$ cat src/rtl/hamming_pkg.sv
// rtl/hamming_pkg.sv - Hamming code geometry, syndrome helpers and error classes
// Position space: bit k of a vector is Hamming position k, bit 0 is the overall parity slot.
package hamming_pkg;

  typedef enum logic [1:0] {
    CLEAN  = 2'd0,
    CORR   = 2'd1,
    UNCORR = 2'd2
  } err_class_e;

  function automatic int calc_p(input int data_w);
    int p;
    p = 0;
    for (int i = 1; i < 32; i++) begin
      if (p == 0 && (1 << i) >= data_w + i + 1) p = i;
    end
    return p;
  endfunction

  function automatic bit is_pow2(input int k);
    return (k > 0) && ((k & (k - 1)) == 0);
  endfunction

  // Hamming position of data bit j: the j-th non-power-of-two position from 3 upward.
  function automatic int data_pos(input int j);
    int cnt;
    int pos;
    cnt = 0;
    pos = 0;
    for (int k = 3; k < 512; k++) begin
      if (!is_pow2(k)) begin
        if (cnt == j && pos == 0) pos = k;
        cnt++;
      end
    end
    return pos;
  endfunction

  function automatic int data_idx(input int pos);
    int idx;
    idx = -1;
    for (int j = 0; j < 256; j++) begin
      if (idx < 0 && data_pos(j) == pos) idx = j;
    end
    return idx;
  endfunction

  function automatic int calc_syndrome(input logic [255:0] cw, input int n);
    int s;
    s = 0;
    for (int k = 1; k < 256; k++) begin
      if (k <= n && cw[k]) s = s ^ k;
    end
    return s;
  endfunction

  function automatic logic [255:0] extract_data(input logic [255:0] cw, input int data_w);
    logic [255:0] d;
    int j;
    d = '0;
    j = 0;
    for (int k = 3; k < 256; k++) begin
      if (!is_pow2(k) && j < data_w) begin
        d[j] = cw[k];
        j++;
      end
    end
    return d;
  endfunction

endpackage

$ cat src/rtl/hamming_secded_dec_if.sv
// rtl/hamming_secded_dec_if.sv - codeword in / payload out stream bundle of the decoder
interface hamming_secded_dec_if #(
  parameter int DATA_W = 16,
  parameter int DED_EN = 1
);
  import hamming_pkg::*;

  localparam int P    = calc_p(DATA_W);
  localparam int N    = DATA_W + P;
  localparam int CW_W = N + DED_EN;

  logic [CW_W-1:0]   i_data;
  logic              i_valid;
  logic              o_ready;
  logic [DATA_W-1:0] o_data;
  logic              o_valid;
  logic              i_ready;
  logic              o_err_corr;
  logic              o_err_uncorr;
  logic [P-1:0]      o_syndrome;

  modport master (
    output i_data, i_valid, i_ready,
    input  o_ready, o_data, o_valid, o_err_corr, o_err_uncorr, o_syndrome
  );

  modport slave (
    input  i_data, i_valid, i_ready,
    output o_ready, o_data, o_valid, o_err_corr, o_err_uncorr, o_syndrome
  );

endinterface

$ cat src/rtl/hamming_syndrome.sv
// rtl/hamming_syndrome.sv - combinational syndrome, error classification and data correction
module hamming_syndrome
  import hamming_pkg::*;
#(
  parameter int  DATA_W = 16,
  parameter int  DED_EN = 1,
  localparam int P      = calc_p(DATA_W),
  localparam int N      = DATA_W + P,
  localparam int CW_W   = N + DED_EN
) (
  input  logic [CW_W-1:0]   i_cw,
  output logic [DATA_W-1:0] o_data,
  output logic [P-1:0]      o_syndrome,
  output err_class_e        o_class
);

  logic [N:0]   w_pos;
  logic [N:0]   w_corr;
  logic [P-1:0] w_syn;
  logic         w_pf;
  logic         w_in_range;
  logic         w_flip;

  // Without the overall bit the codeword starts at position 1, so shift it into position space.
  if (DED_EN != 0) begin : g_ded
    assign w_pos = i_cw;
  end else begin : g_sec
    assign w_pos = {i_cw, 1'b0};
  end

  assign w_syn      = P'(calc_syndrome(256'(w_pos), N));
  assign w_pf       = ^w_pos;
  assign w_in_range = (w_syn != '0) && (int'(w_syn) <= N);

  always_comb begin
    o_class = CLEAN;
    w_flip  = 1'b0;
    if (DED_EN != 0) begin
      if (w_pf) begin
        if (w_syn == '0) begin
          o_class = CORR;
        end else if (w_in_range) begin
          o_class = CORR;
          w_flip  = 1'b1;
        end else begin
          o_class = UNCORR;
        end
      end else if (w_syn != '0) begin
        o_class = UNCORR;
      end
    end else begin
      if (w_in_range) begin
        o_class = CORR;
        w_flip  = 1'b1;
      end else if (w_syn != '0) begin
        o_class = UNCORR;
      end
    end
  end

  assign w_corr     = w_pos ^ (w_flip ? ((N + 1)'(1) << w_syn) : '0);
  assign o_data     = DATA_W'(extract_data(256'(w_corr), DATA_W));
  assign o_syndrome = w_syn;

endmodule

$ cat src/rtl/hamming_secded_dec.sv
// rtl/hamming_secded_dec.sv - two-stage SEC/SECDED Hamming decoder with backpressure and error counters
module hamming_secded_dec
  import hamming_pkg::*;
#(
  parameter int  DATA_W = 16,
  parameter int  DED_EN = 1,
  parameter int  CNT_W  = 16,
  localparam int P      = calc_p(DATA_W),
  localparam int N      = DATA_W + P,
  localparam int CW_W   = N + DED_EN
) (
  input  logic                clk,
  input  logic                rst,
  hamming_secded_dec_if.slave bus,
  input  logic                i_cnt_clr,
  output logic [CNT_W-1:0]    o_cnt_corr,
  output logic [CNT_W-1:0]    o_cnt_uncorr
);

  logic              r_s1_valid;
  logic [CW_W-1:0]   r_s1_cw;
  logic              r_s2_valid;
  logic [DATA_W-1:0] r_s2_data;
  logic              r_s2_corr;
  logic              r_s2_uncorr;
  logic [P-1:0]      r_s2_syn;
  logic [CNT_W-1:0]  r_cnt_corr;
  logic [CNT_W-1:0]  r_cnt_uncorr;

  logic              w_s2_free;
  logic              w_accept;
  logic              w_out_hs;
  logic [DATA_W-1:0] w_data;
  logic [P-1:0]      w_syn;
  err_class_e        w_class;

  assign w_s2_free   = !r_s2_valid || bus.i_ready;
  assign bus.o_ready = !r_s1_valid || w_s2_free;
  assign w_accept    = bus.i_valid && bus.o_ready;
  assign w_out_hs    = r_s2_valid && bus.i_ready;

  hamming_syndrome #(
    .DATA_W (DATA_W),
    .DED_EN (DED_EN)
  ) u_syndrome (
    .i_cw       (r_s1_cw),
    .o_data     (w_data),
    .o_syndrome (w_syn),
    .o_class    (w_class)
  );

  always_ff @(posedge clk or negedge rst) begin
    if (!rst) begin
      r_s1_valid  <= 1'b0;
      r_s1_cw     <= '0;
      r_s2_valid  <= 1'b0;
      r_s2_data   <= '0;
      r_s2_corr   <= 1'b0;
      r_s2_uncorr <= 1'b0;
      r_s2_syn    <= '0;
    end else begin
      if (bus.o_ready) begin
        r_s1_valid <= bus.i_valid;
      end
      if (w_accept) begin
        r_s1_cw <= bus.i_data;
      end
      if (w_s2_free) begin
        r_s2_valid <= r_s1_valid;
      end
      // Result registers only move on a real transfer so a stalled output stays put.
      if (w_s2_free && r_s1_valid) begin
        r_s2_data   <= w_data;
        r_s2_corr   <= (w_class == CORR);
        r_s2_uncorr <= (w_class == UNCORR);
        r_s2_syn    <= w_syn;
      end
    end
  end

  always_ff @(posedge clk or negedge rst) begin
    if (!rst) begin
      r_cnt_corr   <= '0;
      r_cnt_uncorr <= '0;
    end else if (i_cnt_clr) begin
      r_cnt_corr   <= '0;
      r_cnt_uncorr <= '0;
    end else begin
      if (w_out_hs && r_s2_corr && !(&r_cnt_corr)) begin
        r_cnt_corr <= r_cnt_corr + CNT_W'(1);
      end
      if (w_out_hs && r_s2_uncorr && !(&r_cnt_uncorr)) begin
        r_cnt_uncorr <= r_cnt_uncorr + CNT_W'(1);
      end
    end
  end

  assign bus.o_valid      = r_s2_valid;
  assign bus.o_data       = r_s2_data;
  assign bus.o_err_corr   = r_s2_corr;
  assign bus.o_err_uncorr = r_s2_uncorr;
  assign bus.o_syndrome   = r_s2_syn;
  assign o_cnt_corr       = r_cnt_corr;
  assign o_cnt_uncorr     = r_cnt_uncorr;

endmodule

$ cat src/flat_wrapper.sv
// flat-port wrapper written by rule: the top's interface ports become plain ports
module hamming_secded_dec_flat import hamming_pkg::*;
#(
  parameter int  DATA_W = 16,
  parameter int  DED_EN = 1,
  parameter int  CNT_W  = 16,
  localparam int P      = calc_p(DATA_W),
  localparam int N      = DATA_W + P,
  localparam int CW_W   = N + DED_EN
)
  (clk, rst, i_cnt_clr, o_cnt_corr, o_cnt_uncorr, bus_i_data, bus_i_valid, bus_i_ready, bus_o_ready, bus_o_data, bus_o_valid, bus_o_err_corr, bus_o_err_uncorr, bus_o_syndrome);
  hamming_secded_dec_if #(.DATA_W(DATA_W), .DED_EN(DED_EN)) bus_i ();
  input  logic clk;
  input  logic rst;
  input  logic i_cnt_clr;
  output logic [CNT_W-1:0] o_cnt_corr;
  output logic [CNT_W-1:0] o_cnt_uncorr;
  input wire logic [$bits(bus_i.i_data)-1:0] bus_i_data;
  input wire logic [$bits(bus_i.i_valid)-1:0] bus_i_valid;
  input wire logic [$bits(bus_i.i_ready)-1:0] bus_i_ready;
  output wire logic [$bits(bus_i.o_ready)-1:0] bus_o_ready;
  output wire logic [$bits(bus_i.o_data)-1:0] bus_o_data;
  output wire logic [$bits(bus_i.o_valid)-1:0] bus_o_valid;
  output wire logic [$bits(bus_i.o_err_corr)-1:0] bus_o_err_corr;
  output wire logic [$bits(bus_i.o_err_uncorr)-1:0] bus_o_err_uncorr;
  output wire logic [$bits(bus_i.o_syndrome)-1:0] bus_o_syndrome;
  assign bus_i.i_data = bus_i_data;
  assign bus_i.i_valid = bus_i_valid;
  assign bus_i.i_ready = bus_i_ready;
  assign bus_o_ready = bus_i.o_ready;
  assign bus_o_data = bus_i.o_data;
  assign bus_o_valid = bus_i.o_valid;
  assign bus_o_err_corr = bus_i.o_err_corr;
  assign bus_o_err_uncorr = bus_i.o_err_uncorr;
  assign bus_o_syndrome = bus_i.o_syndrome;
  hamming_secded_dec #(.DATA_W(DATA_W), .DED_EN(DED_EN), .CNT_W(CNT_W)) u_core (.clk(clk), .rst(rst), .bus(bus_i), .i_cnt_clr(i_cnt_clr), .o_cnt_corr(o_cnt_corr), .o_cnt_uncorr(o_cnt_uncorr));
endmodule
$ cat config.mk
export PLATFORM = ihp-sg13g2
export DESIGN_NAME = hamming_secded_dec_flat
export DESIGN_NICKNAME = d
export VERILOG_FILES = /design/src/rtl/hamming_pkg.sv /design/src/rtl/hamming_secded_dec_if.sv /design/src/rtl/hamming_syndrome.sv /design/src/rtl/hamming_secded_dec.sv /design/src/flat_wrapper.sv
export SDC_FILE = /design/constraint.sdc
export NUM_CORES = 1
export LEC_CHECK = 0
export ABC_AREA = 0
export BUFFER_PORTS_ARGS = -buffer_cell sg13g2_buf_2
export CAP_MARGIN = 10
export CORE_ASPECT_RATIO = 1.1
export CORE_UTILIZATION = 40
export CTS_CLUSTER_SIZE = 7
export DETAILED_ROUTE_END_ITERATION = 10
export SYNTH_ARGS = -nofsm -noshare
export SYNTH_HDL_FRONTEND = slang
export SYNTH_SLANG_ARGS = --single-unit
export TNS_END_PERCENT = 20
$ cat constraint.sdc
create_clock -name clk -period 1.9 [get_ports clk]
set_input_delay 0.38 -clock clk [delete_from_list [all_inputs] [get_ports clk]]
set_output_delay 0.38 -clock clk [all_outputs]
set_load 0.02 [all_outputs]
Word level (Yosys, flattened, before mapping)
Cells that the tools add are included.
- flip-flop bits (word level): 79
- input bits: 27
- output and inout port bits: 57
- word-level logic and storage cells: 90
- add/sub/neg operators: 2
- $lt $le $gt $ge: 1
- eq/ne operators: 2
- shift-type cells: 1
- multiplexer cells: 33
- bitwise operators: 21
- reductions and logical operators: 21
- operator list (cell ; number):
    $mux 16 ; 4
    $add 16x1->16 const B ; 2
    $mux 4 ; 8
    $reduce_and 16->1 ; 2
    $mux 5 ; 6
    $mux 22 ; 1
    $reduce_xor 22->1 ; 1
    $shl 1x5->22 const A ; 1
    $xor 22x22->22 ; 1
    $not 2->2 ; 9
    $not 3->3 ; 6
    $mux 2 ; 6
    $mux 3 ; 4
    $logic_and 1x1->1 ; 8
    $le 5x5->1 const B ; 1
    $logic_not 5->1 ; 1
    $reduce_bool 5->1 ; 1
    $logic_not 1->1 ; 4
    $mux 1 ; 4
    $not 1->1 const A ; 4
    $not 4->4 ; 1
    $reduce_bool 2->1 ; 2
    $eq 2x1->1 const B ; 1
    $eq 2x2->1 const B ; 1
    $logic_or 1x1->1 ; 2

Longest topological paths before layout
Gate-level depths: netlist of the first run.
- depth in word-level cells: 44
- depth in mapped cells: 10
- depth with buffers taken out: 7

Hierarchy
Synthesis of the first run repeated with hierarchy kept, for this count alone.
- cell total of the unflattened synthesis: 427
- area total of the unflattened synthesis: 7912.4 µm²
- by module, submodules not included (module ; times used ; cells each ; area an instance (µm²) ; sequential area each (µm²)):
    hamming_secded_dec ; 1 ; 299 ; 6419.3 ; 3870.1
    hamming_syndrome ; 1 ; 128 ; 1493.1 ; 0.0

Worst setup path after synthesis of the first run
OpenSTA, ideal clock, no wires.
- path kind: reg2reg
- start: register u_core.r_s1_cw[15]
- end: register u_core.r_s2_data[2] (netlist: u_core.bus.o_data[2])
- library setup time: 0.122 ns
- arrival: 1.370 ns
- slack: 0.409 ns
- cell stages (with the launch flop): 11
- period minus slack after synthesis: 1.491 ns
- path through: dfrbpq_1 -> buf_4 -> xnor2_1 -> xnor2_1 -> xnor2_1 -> xnor2_1 -> buf_2 -> or2_1 -> buf_2 -> or4_2 -> nand4_1
- longest elaborated chain between the ends: 17
- elaborated cells between the ends (all ways): 23
- ends and longest elaborated chain (what ; line ; source):
    from (decl) ; hamming_secded_dec.sv:21 ; logic [CW_W-1:0] r_s1_cw;
    from (signal assigned) ; hamming_secded_dec.sv:66 ; r_s1_cw <= bus.i_data;
    $mux 4 ; hamming_pkg.sv:52 ; if (k <= n && cw[k]) s = s ^ k;
    $mux 5 ; hamming_pkg.sv:52 ;
    $not 2->2 (no source line) ; n/a ;
    $mux 5 (2 in a row) ; hamming_pkg.sv:52 ;
    $not 3->3 (no source line) ; n/a ;
    $mux 5 (2 in a row) ; hamming_pkg.sv:52 ;
    $not 3->3 (no source line) ; n/a ;
    $mux 5 ; hamming_pkg.sv:52 ;
    $le 5x5->1 or $reduce_bool 5->1 (tied branches) ; hamming_syndrome.sv:33 ; assign w_in_range = (w_syn != '0) && (int'(w_syn) <= N);
    $logic_and 1x1->1 ; hamming_syndrome.sv:33 ;
    $mux 1 ; hamming_syndrome.sv:42 ; end else if (w_in_range) begin
    $mux 1 ; hamming_syndrome.sv:40 ; if (w_syn == '0) begin
    $mux 1 ; hamming_syndrome.sv:39 ; if (w_pf) begin
    $mux 22 * ; hamming_syndrome.sv:61 ; assign w_corr = w_pos ^ (w_flip ? ((N + 1)'(1) << w_syn) : '0);
    $xor 22x22->22 * ; hamming_syndrome.sv:61 ;
    to (signal assigned) ; hamming_secded_dec.sv:73 ; r_s2_data <= w_data;
    to (decl) ; hamming_secded_dec.sv:23 ; logic [DATA_W-1:0] r_s2_data;
Mark *: on every way between the ends. The rest lies on a longest branch, timed or not.
A chain may end at the register's enable or synchronous reset.

Final worst setup path of the first run
- start: register u_core.r_s1_cw[13]
- end: register u_core.r_s2_data[0] (netlist: u_core.bus.o_data[0])
- longest elaborated chain between the ends: 20
- elaborated cells between the ends (all ways): 26
- ends and longest elaborated chain (what ; line):
    $mux 4 ; hamming_pkg.sv:52
    $mux 4 or $not 3->3 (tied branches) ; n/a
    $not 4->4 (no source line) or $mux 4 (tied branches) ; n/a
    $mux 4 or $not 4->4 (tied branches) ; n/a
    $mux 5 or $mux 4 (tied branches) ; hamming_pkg.sv:52
    $not 2->2 (no source line) or $mux 5 (tied branches) ; n/a
    $mux 5 (2 in a row) ; hamming_pkg.sv:52
    $not 3->3 (no source line) or $mux 5 (tied branches) ; n/a
    [3 not listed] ; n/a
    $mux 5 ; hamming_pkg.sv:52
    $le 5x5->1 or $reduce_bool 5->1 (tied branches) ; hamming_syndrome.sv:33
    $logic_and 1x1->1 ; hamming_syndrome.sv:33
    $mux 1 ; hamming_syndrome.sv:42
    $mux 1 ; hamming_syndrome.sv:40
    $mux 1 ; hamming_syndrome.sv:39
    $mux 22 * ; hamming_syndrome.sv:61
    $xor 22x22->22 * ; hamming_syndrome.sv:61
Marked as above.

==> results of run 1 <==
==> sequential cells by signal, indices dropped and copies added (netlist names) <==
| name | count |
|---|---|
| u_core.r_s1_cw | 22 |
| u_core.bus.o_data | 16 |
| u_core.o_cnt_corr | 16 |
| u_core.o_cnt_uncorr | 16 |
| u_core.bus.o_syndrome | 5 |
| u_core.bus.o_err_corr | 1 |
| u_core.bus.o_err_uncorr | 1 |
| u_core.bus.o_valid | 1 |
| u_core.r_s1_valid | 1 |
==> worst register-to-register path, stage delays in order, from the launching register on <==
cell      delay [ns]
dfrbpq_1        0.26
xor2_1          0.22
xnor2_1         0.14
xnor2_1         0.19
xor2_1          0.34
nand2_2         0.26
or4_1           0.23
nand3_1         0.04
==> Yosys cell counts (all sizes together) <==
cell type,n
nand3b,7
a22oi,8
nor2,39
a21o,1
a221oi,1
xor2,25
buf,29
or4,9
nor3,11
a21oi,8
nand2b,10
nand4,20
and2,15
or2,2
xnor2,38
and3,4
or3,1
o21ai,9
nand2,37
nand3,37
mux2,30
nor4,4
and4,3
dfrbpq,79
inv,4
nor2b,1
==> worst max-delay path by stage <==
stage	from	to	slack, ns	depth (start not counted)
after floorplan	u_core.r_s1_cw[15]	u_core.bus.o_data[2]	0.41	10
after global placement	u_core.r_s1_cw[3]	u_core.bus.o_data[9]	0.19	7
after detailed placement	u_core.r_s1_cw[15]	u_core.bus.o_data[14]	0.14	8
after CTS	u_core.r_s1_cw[15]	u_core.bus.o_data[14]	0.11	8
after global routing	u_core.r_s1_cw[13]	u_core.bus.o_data[11]	0.01	7
final	u_core.r_s1_cw[13]	u_core.bus.o_data[0]	0.11	7
==> through the flow <==
step	std cells	total power, mW
6_report	559	6.734
5_1_grt	559	7.079
4_1_cts	554	6.708
3_5_place_dp	536	4.890
3_3_place_gp	536	4.846
2_1_floorplan	432	4.269
==> routing by layer <==
metal / wire length, um / track usage / share of wire
Metal5: 3 / 0 / 0.00020
Metal2: 8313 / 0.1848 / 0.55
Metal4: 327 / 0 / 0.022
Metal3: 6512 / 0.1038 / 0.43
==> final cells by class <==
| class | instances | area [um^2] |
|---|---|---|
| timing repair buffer | 138 | 1205 |
| multi-input combinational | 320 | 3591 |
| clock buffer | 17 | 749.3 |
| sequential | 79 | 3870 |
| fill | 1064 | 9587 |
| inverter | 4 | 21.77 |
| clock inverter | 1 | 5.443 |
==> power by group <==
part           switching [mW]  internal (mW)
sequential              0.161           2.67
combinational            1.25          0.858
clock                   0.534           1.26
total                    1.94           4.79
==> layout by cell type, fill, tap and decap left out, types with 2 or more instances in the layout <==
master,instances
a21oi_1,8
a22oi_1,8
and2_1,15
and3_1,4
and4_1,3
buf_1,50
buf_16,16
buf_2,85
buf_8,4
dfrbpq_1,79
inv_1,5
mux2_1,29
nand2_1,35
nand2_2,2
nand2b_1,9
nand3_1,37
nand3b_1,7
nand4_1,20
nor2_1,39
nor3_1,9
nor3_2,2
nor4_1,4
o21ai_1,9
or2_2,2
or4_1,8
xnor2_1,38
xor2_1,25
==> cell families (layout without fill, tap and decap cells) <==
family                    count (synthesis)  after routing  synth area share
and+or+nand+nor                         200            200            0.2398
DFF                                      79             79            0.4990
xor gates and xnor gates                 63             63            0.1179
AOI/OAI and AO/OA                        27             27           0.03458
buffers and inverters                    33            160           0.03836
muxes                                    30             30           0.07041
==> repair_timing <==
| item | in CTS | in global routing |
|---|---|---|
| setup buffers | 0 | 5 |
| endpoints found under the setup margin | 0 | 5 |
| gates resized for setup | 0 | 1 |
==> flow_summary.ini, run 1 <==
[status]
outcome = finished with violations
failed_checks = fanout limit

[worst_setup_path]
reg2regPathDepth = 7
critPathLaunchType = flip-flop
path_max_fanout = 8
r2r_slack_ns = 0.11
timing.rr.start = u_core.r_s1_cw[13]
cp_cell_sequence = xor2_1 -> xnor2_1 -> xnor2_1 -> xor2_1 -> nand2_2 -> or4_1 -> nand3_1
worst-endpoint-required_ns = 2.07
worstSetupPathType = flip-flop to flip-flop
critPathBufInv = 0
path_delay_family = XOR/XNOR gates
endpoint_kind = flip-flop
crit_path_max_incr_delay_ns = 0.34
cpMaxStageDelayCell = xor2_1
r2r_end = u_core.bus.o_data[0]
worstPathArrival_ns = 1.96

[drt]
vias = 3397
ant_nets = 0
route.detailed.drc = 0
wire_per_inst_um = 27.11
wirelength_mm = 15.16
drt_iter0_markers = 144
drt_pass1_iterations = 4
routed_via_density = 6.077

[floorplan]
die_w_um = 167.8
rows = 38
die_area_um2 = 30370
die_y_um = 181.1
ios = 84
core_area_um2 = 19030
initial_core_util = 0.4076
taps = 0

[worst_hold_path]
hold_end = u_core.o_cnt_corr[15]
hold_path_depth = 2
hold_path_class = primary input to flip-flop
min_from = i_cnt_clr

[grt]
overflow = 0
track_usage = 0.06988
grt_first_pass_wirelength_mm = 24.00
grt_max_degree = 17
grt_pass1_vias = 3541
antenna_found_initial = 0

[synthesis]
syn-cell-area_um2 = 7757
syn-num-nets = 459
synth.avg_cell_area_um2 = 17.96
synth_area_leaders = dfrbpq_1 (50%), xnor2_1 (7.1%), mux2_1 (6.8%)
synth_top_cell_by_area = dfrbpq_1
synthDistinctLibCells = 35
synth-warning-count = 1
yosysSeqAreaShare = 0.4990
syn_inst = 432
yosysTopAreaCellShare = 0.4990
synth_seq_cells = 79

[cts]
clkLatencyLatePin_ns = 0.30
htree_levels = 4
cts.sinks = 79
cts_hold_buffers = 0
cts_tree = built
max-clock-path-buffers = 2
cts_made_buffers = 17
cts-root-buf = buf_8
path_clk_slew_ns = 0.03

[timing]
finalWorstSetupSlack_ns = 0.1071
slew_headroom = 0.8640
finalCritPeriodShare = 0.9437
setup_violations = 0
maxSlewViolCount = 0
final.setup.tns_ns = 0
rsz0062_at_grt = no
drv_fanout = 1
period_needed_ns = 1.793
clock.fmax_mhz = 557.7
worst_pin_slew_ns = 0.3409
hold_slack_ns = 0.2450
hold_violations = 0
skew_ns = 0.01217

[final_layout]
synthToLayoutAreaGrowth_pct = 21.73
final_nets = 587
diodes = 0
design_area_um2 = 9442
post-route-util = 0.4962
drive_above_1_share = 0.2039

[placement]
dp_slack_ns = 0.1356
portBuffers = 83
finalWeightedCongestion = 0.5013
postPlaceCellArea_um2 = 8633
hpwl_mm = 11.81

[flow_run]
drv_cap = 0

[pwr]
peakVddDrop_mv = 11.68
power.density_nw_per_um2 = 713.2
power_leakage_nw = 663.3
(Power assumes the default switching activity.)
==> inputs of run 2 (changes only) <==
--- a/config.mk
+++ b/config.mk
@@ -12,7 +12,10 @@
 export CORE_UTILIZATION = 40
 export CTS_CLUSTER_SIZE = 7
 export DETAILED_ROUTE_END_ITERATION = 10
+export SETUP_SLACK_MARGIN = 0.05
+export SKIP_CTS_REPAIR_TIMING = 1
 export SYNTH_ARGS = -nofsm -noshare
 export SYNTH_HDL_FRONTEND = slang
+export SYNTH_HIERARCHICAL = 1
 export SYNTH_SLANG_ARGS = --single-unit
 export TNS_END_PERCENT = 20
==> run 2 against run 1 <==
Net effect:
- the run still ends with fanout limit unresolved
- area after synthesis grew 2.0%
- die area grew 1.6%
- sequential power shrank 3%
- register-to-register slack better by 0.04 ns
- synthesized cell count is 1.2% lower
- clock power about the same
- routed wire length is 0.67% higher
- global-route usage decreased by 0.20 points
- non-clock buffer count shrank 26
- via count is 3.3% higher
- cell count is 2.5% lower
- critical path type unchanged
- largest cell class is now multi-input gates
==> flow_summary.ini, run 2 <==
[synthesis]
syn-num-nets = 454
synth.avg_cell_area_um2 = 18.53
yosysTopAreaCellShare = 0.4891
ys_top_cells_by_count = dfrbpq_1 (79), mux2_1 (52), xnor2_1 (47), o21ai_1 (27), a21oi_1 (26)
yosysMostFrequentCell = dfrbpq_1
synth_seq_cells = 79
synth_area_leaders = dfrbpq_1 (49%), mux2_1 (12%), xnor2_1 (8.6%)
synth_ff_type = dfrbpq_1
synth-warning-count = 5
synth_top_cell_by_area = dfrbpq_1
yosysSeqAreaShare = 0.4891
synthDistinctLibCells = 29
syn_inst = 427
syn-cell-area_um2 = 7913

[floorplan]
taps = 0
ios = 84
die_area_um2 = 30860
die_w_um = 169.1
core_area_um2 = 19170
initial_core_util = 0.4128
rows = 38
die_y_um = 182.5

[worst_hold_path]
min_from = bus_i_valid
hold_end = u_core/r_s1_valid
hold_path_class = primary input to flip-flop
hold_path_depth = 2

[timing]
worst_pin_slew_ns = 0.3389
skew_ns = 0.01289
maxSlewViolCount = 0
final.setup.tns_ns = 0
setup_violations = 0
finalCritPeriodShare = 0.9237
clock.fmax_mhz = 569.8
finalWorstSetupSlack_ns = 0.1450
period_needed_ns = 1.755
rsz0062_at_grt = no
slew_headroom = 0.8648
drv_fanout = 1
hold_violations = 0

[cts]
htree_levels = 4
max-clock-path-buffers = 2
path_clk_slew_ns = 0.03
clkLatencyLatePin_ns = 0.30
cts-root-buf = buf_8
cts.sinks = 79
cts_made_buffers = 17
cts_tree = built

[placement]
portBuffers = 83
finalWeightedCongestion = 0.4878
postPlaceCellArea_um2 = 8773
dp_slack_ns = 0.1981
hpwl_mm = 12.00

[worst_setup_path]
worstPathArrival_ns = 1.93
critPathLaunchType = flip-flop
r2r_slack_ns = 0.15
worstSetupPathType = flip-flop to flip-flop
path_max_fanout = 7
timing.rr.start = u_core/r_s1_cw[18]
endpoint_kind = flip-flop
cp-startpoint = u_core/r_s1_cw[18]
cpMaxStageDelayCell = xor2_1
r2r_end = u_core/bus.o_err_uncorr
cp_cell_sequence = xor2_1 -> xor2_1 -> xnor2_1 -> inv_1 -> nand2b_1 -> a21oi_1 -> a21o_1 -> a22oi_1 -> nand2b_1 -> o21ai_1
reg2regPathDepth = 10
worst-endpoint-required_ns = 2.08
crit_path_max_incr_delay_ns = 0.33

[grt]
grt_max_degree = 17
track_usage = 0.06788
grt_pass1_vias = 3463
antenna_found_initial = 0
grt_first_pass_wirelength_mm = 23.64
overflow = 0

[final_layout]
synthToLayoutAreaGrowth_pct = 20.64
diodes = 0
post-route-util = 0.4980
design_area_um2 = 9546
largest_register = u_core/r_s1_cw
final_cell_mix = buf_2 (90), dfrbpq_1 (79), mux2_1 (52)
final_nets = 573
largest_reg_flops = 22
drive_above_1_share = 0.2055
final_common_cell = buf_2

[flow_run]
drv_cap = 0

[drt]
drt_pass1_iterations = 4
wirelength_mm = 15.26
vias = 3510
drt_iter0_markers = 296
ant_nets = 0
routed_via_density = 6.440
wire_per_inst_um = 28.00
route.detailed.drc = 0

[pwr]
power.density_nw_per_um2 = 658.0
peakVddDrop_mv = 6.160
power_leakage_nw = 665.3

[status]
failed_checks = fanout limit
outcome = finished with violations
-- run 2: area by class of cell --
class / count / area, um^2
clock buffer: 17 / 749.3
timing repair buffer: 112 / 983.4
multi-input combinational: 329 / 3899
clock inverter: 1 / 5.443
fill: 1078 / 9622
inverter: 7 / 38.10
sequential: 79 / 3870
-- run 2: layer usage --
metal	wire length (um)	part of all wire	global-route usage	vias to the layer above
Metal4	459	0.030	0.0002925	0
Metal3	6462	0.42	0.1014	98
Metal1	-	-	-	1827
Metal2	8336	0.55	0.1781	1585
Metal5	0	0	0	-
-- run 2: where the power goes --
| group | internal, mW | switching, mW |
|---|---|---|
| combinational | 0.770 | 0.961 |
| clock | 1.26 | 0.525 |
| sequential | 2.63 | 0.139 |
| total | 4.66 | 1.62 |
-- run 2: worst max-delay path by stage --
stage / to / cells after the start / slack (ns)
global placement: u_core/bus.o_err_uncorr / 9 / 0.23
detailed placement: u_core/bus.o_err_uncorr / 10 / 0.20
floorplan: u_core/bus.o_err_uncorr / 9 / 0.32
finish: u_core/bus.o_err_uncorr / 10 / 0.15
CTS: u_core/bus.o_err_uncorr / 9 / 0.19
global route: u_core/bus.o_err_uncorr / 8 / 0.07
-- run 2: cell families after synthesis --
group           share of synthesized area
mux                                0.1192
flops                              0.4891
compound gates                    0.07107
buf+inv                           0.01812
simple gates                       0.1979
xor+xnor                           0.1046
-- run 2: stage by stage --
step	hold WS (ns)	power, mW	std cells
6_report	0.2500	6.281	545
5_1_grt	0.2037	6.596	545
4_1_cts	0.2441	6.326	543
3_5_place_dp	0.2842	4.517	525
3_3_place_gp	0.2841	4.471	525
2_1_floorplan	0.2735	3.986	427
-- run 2: critical path: cells and delay by family, from the launching register on --
kind,cells,cell delay (ns)
simple gates,2,0.17
buf+inv,1,0.13
compound gates,4,0.34
flops,1,0.23
xor+xnor,3,0.77
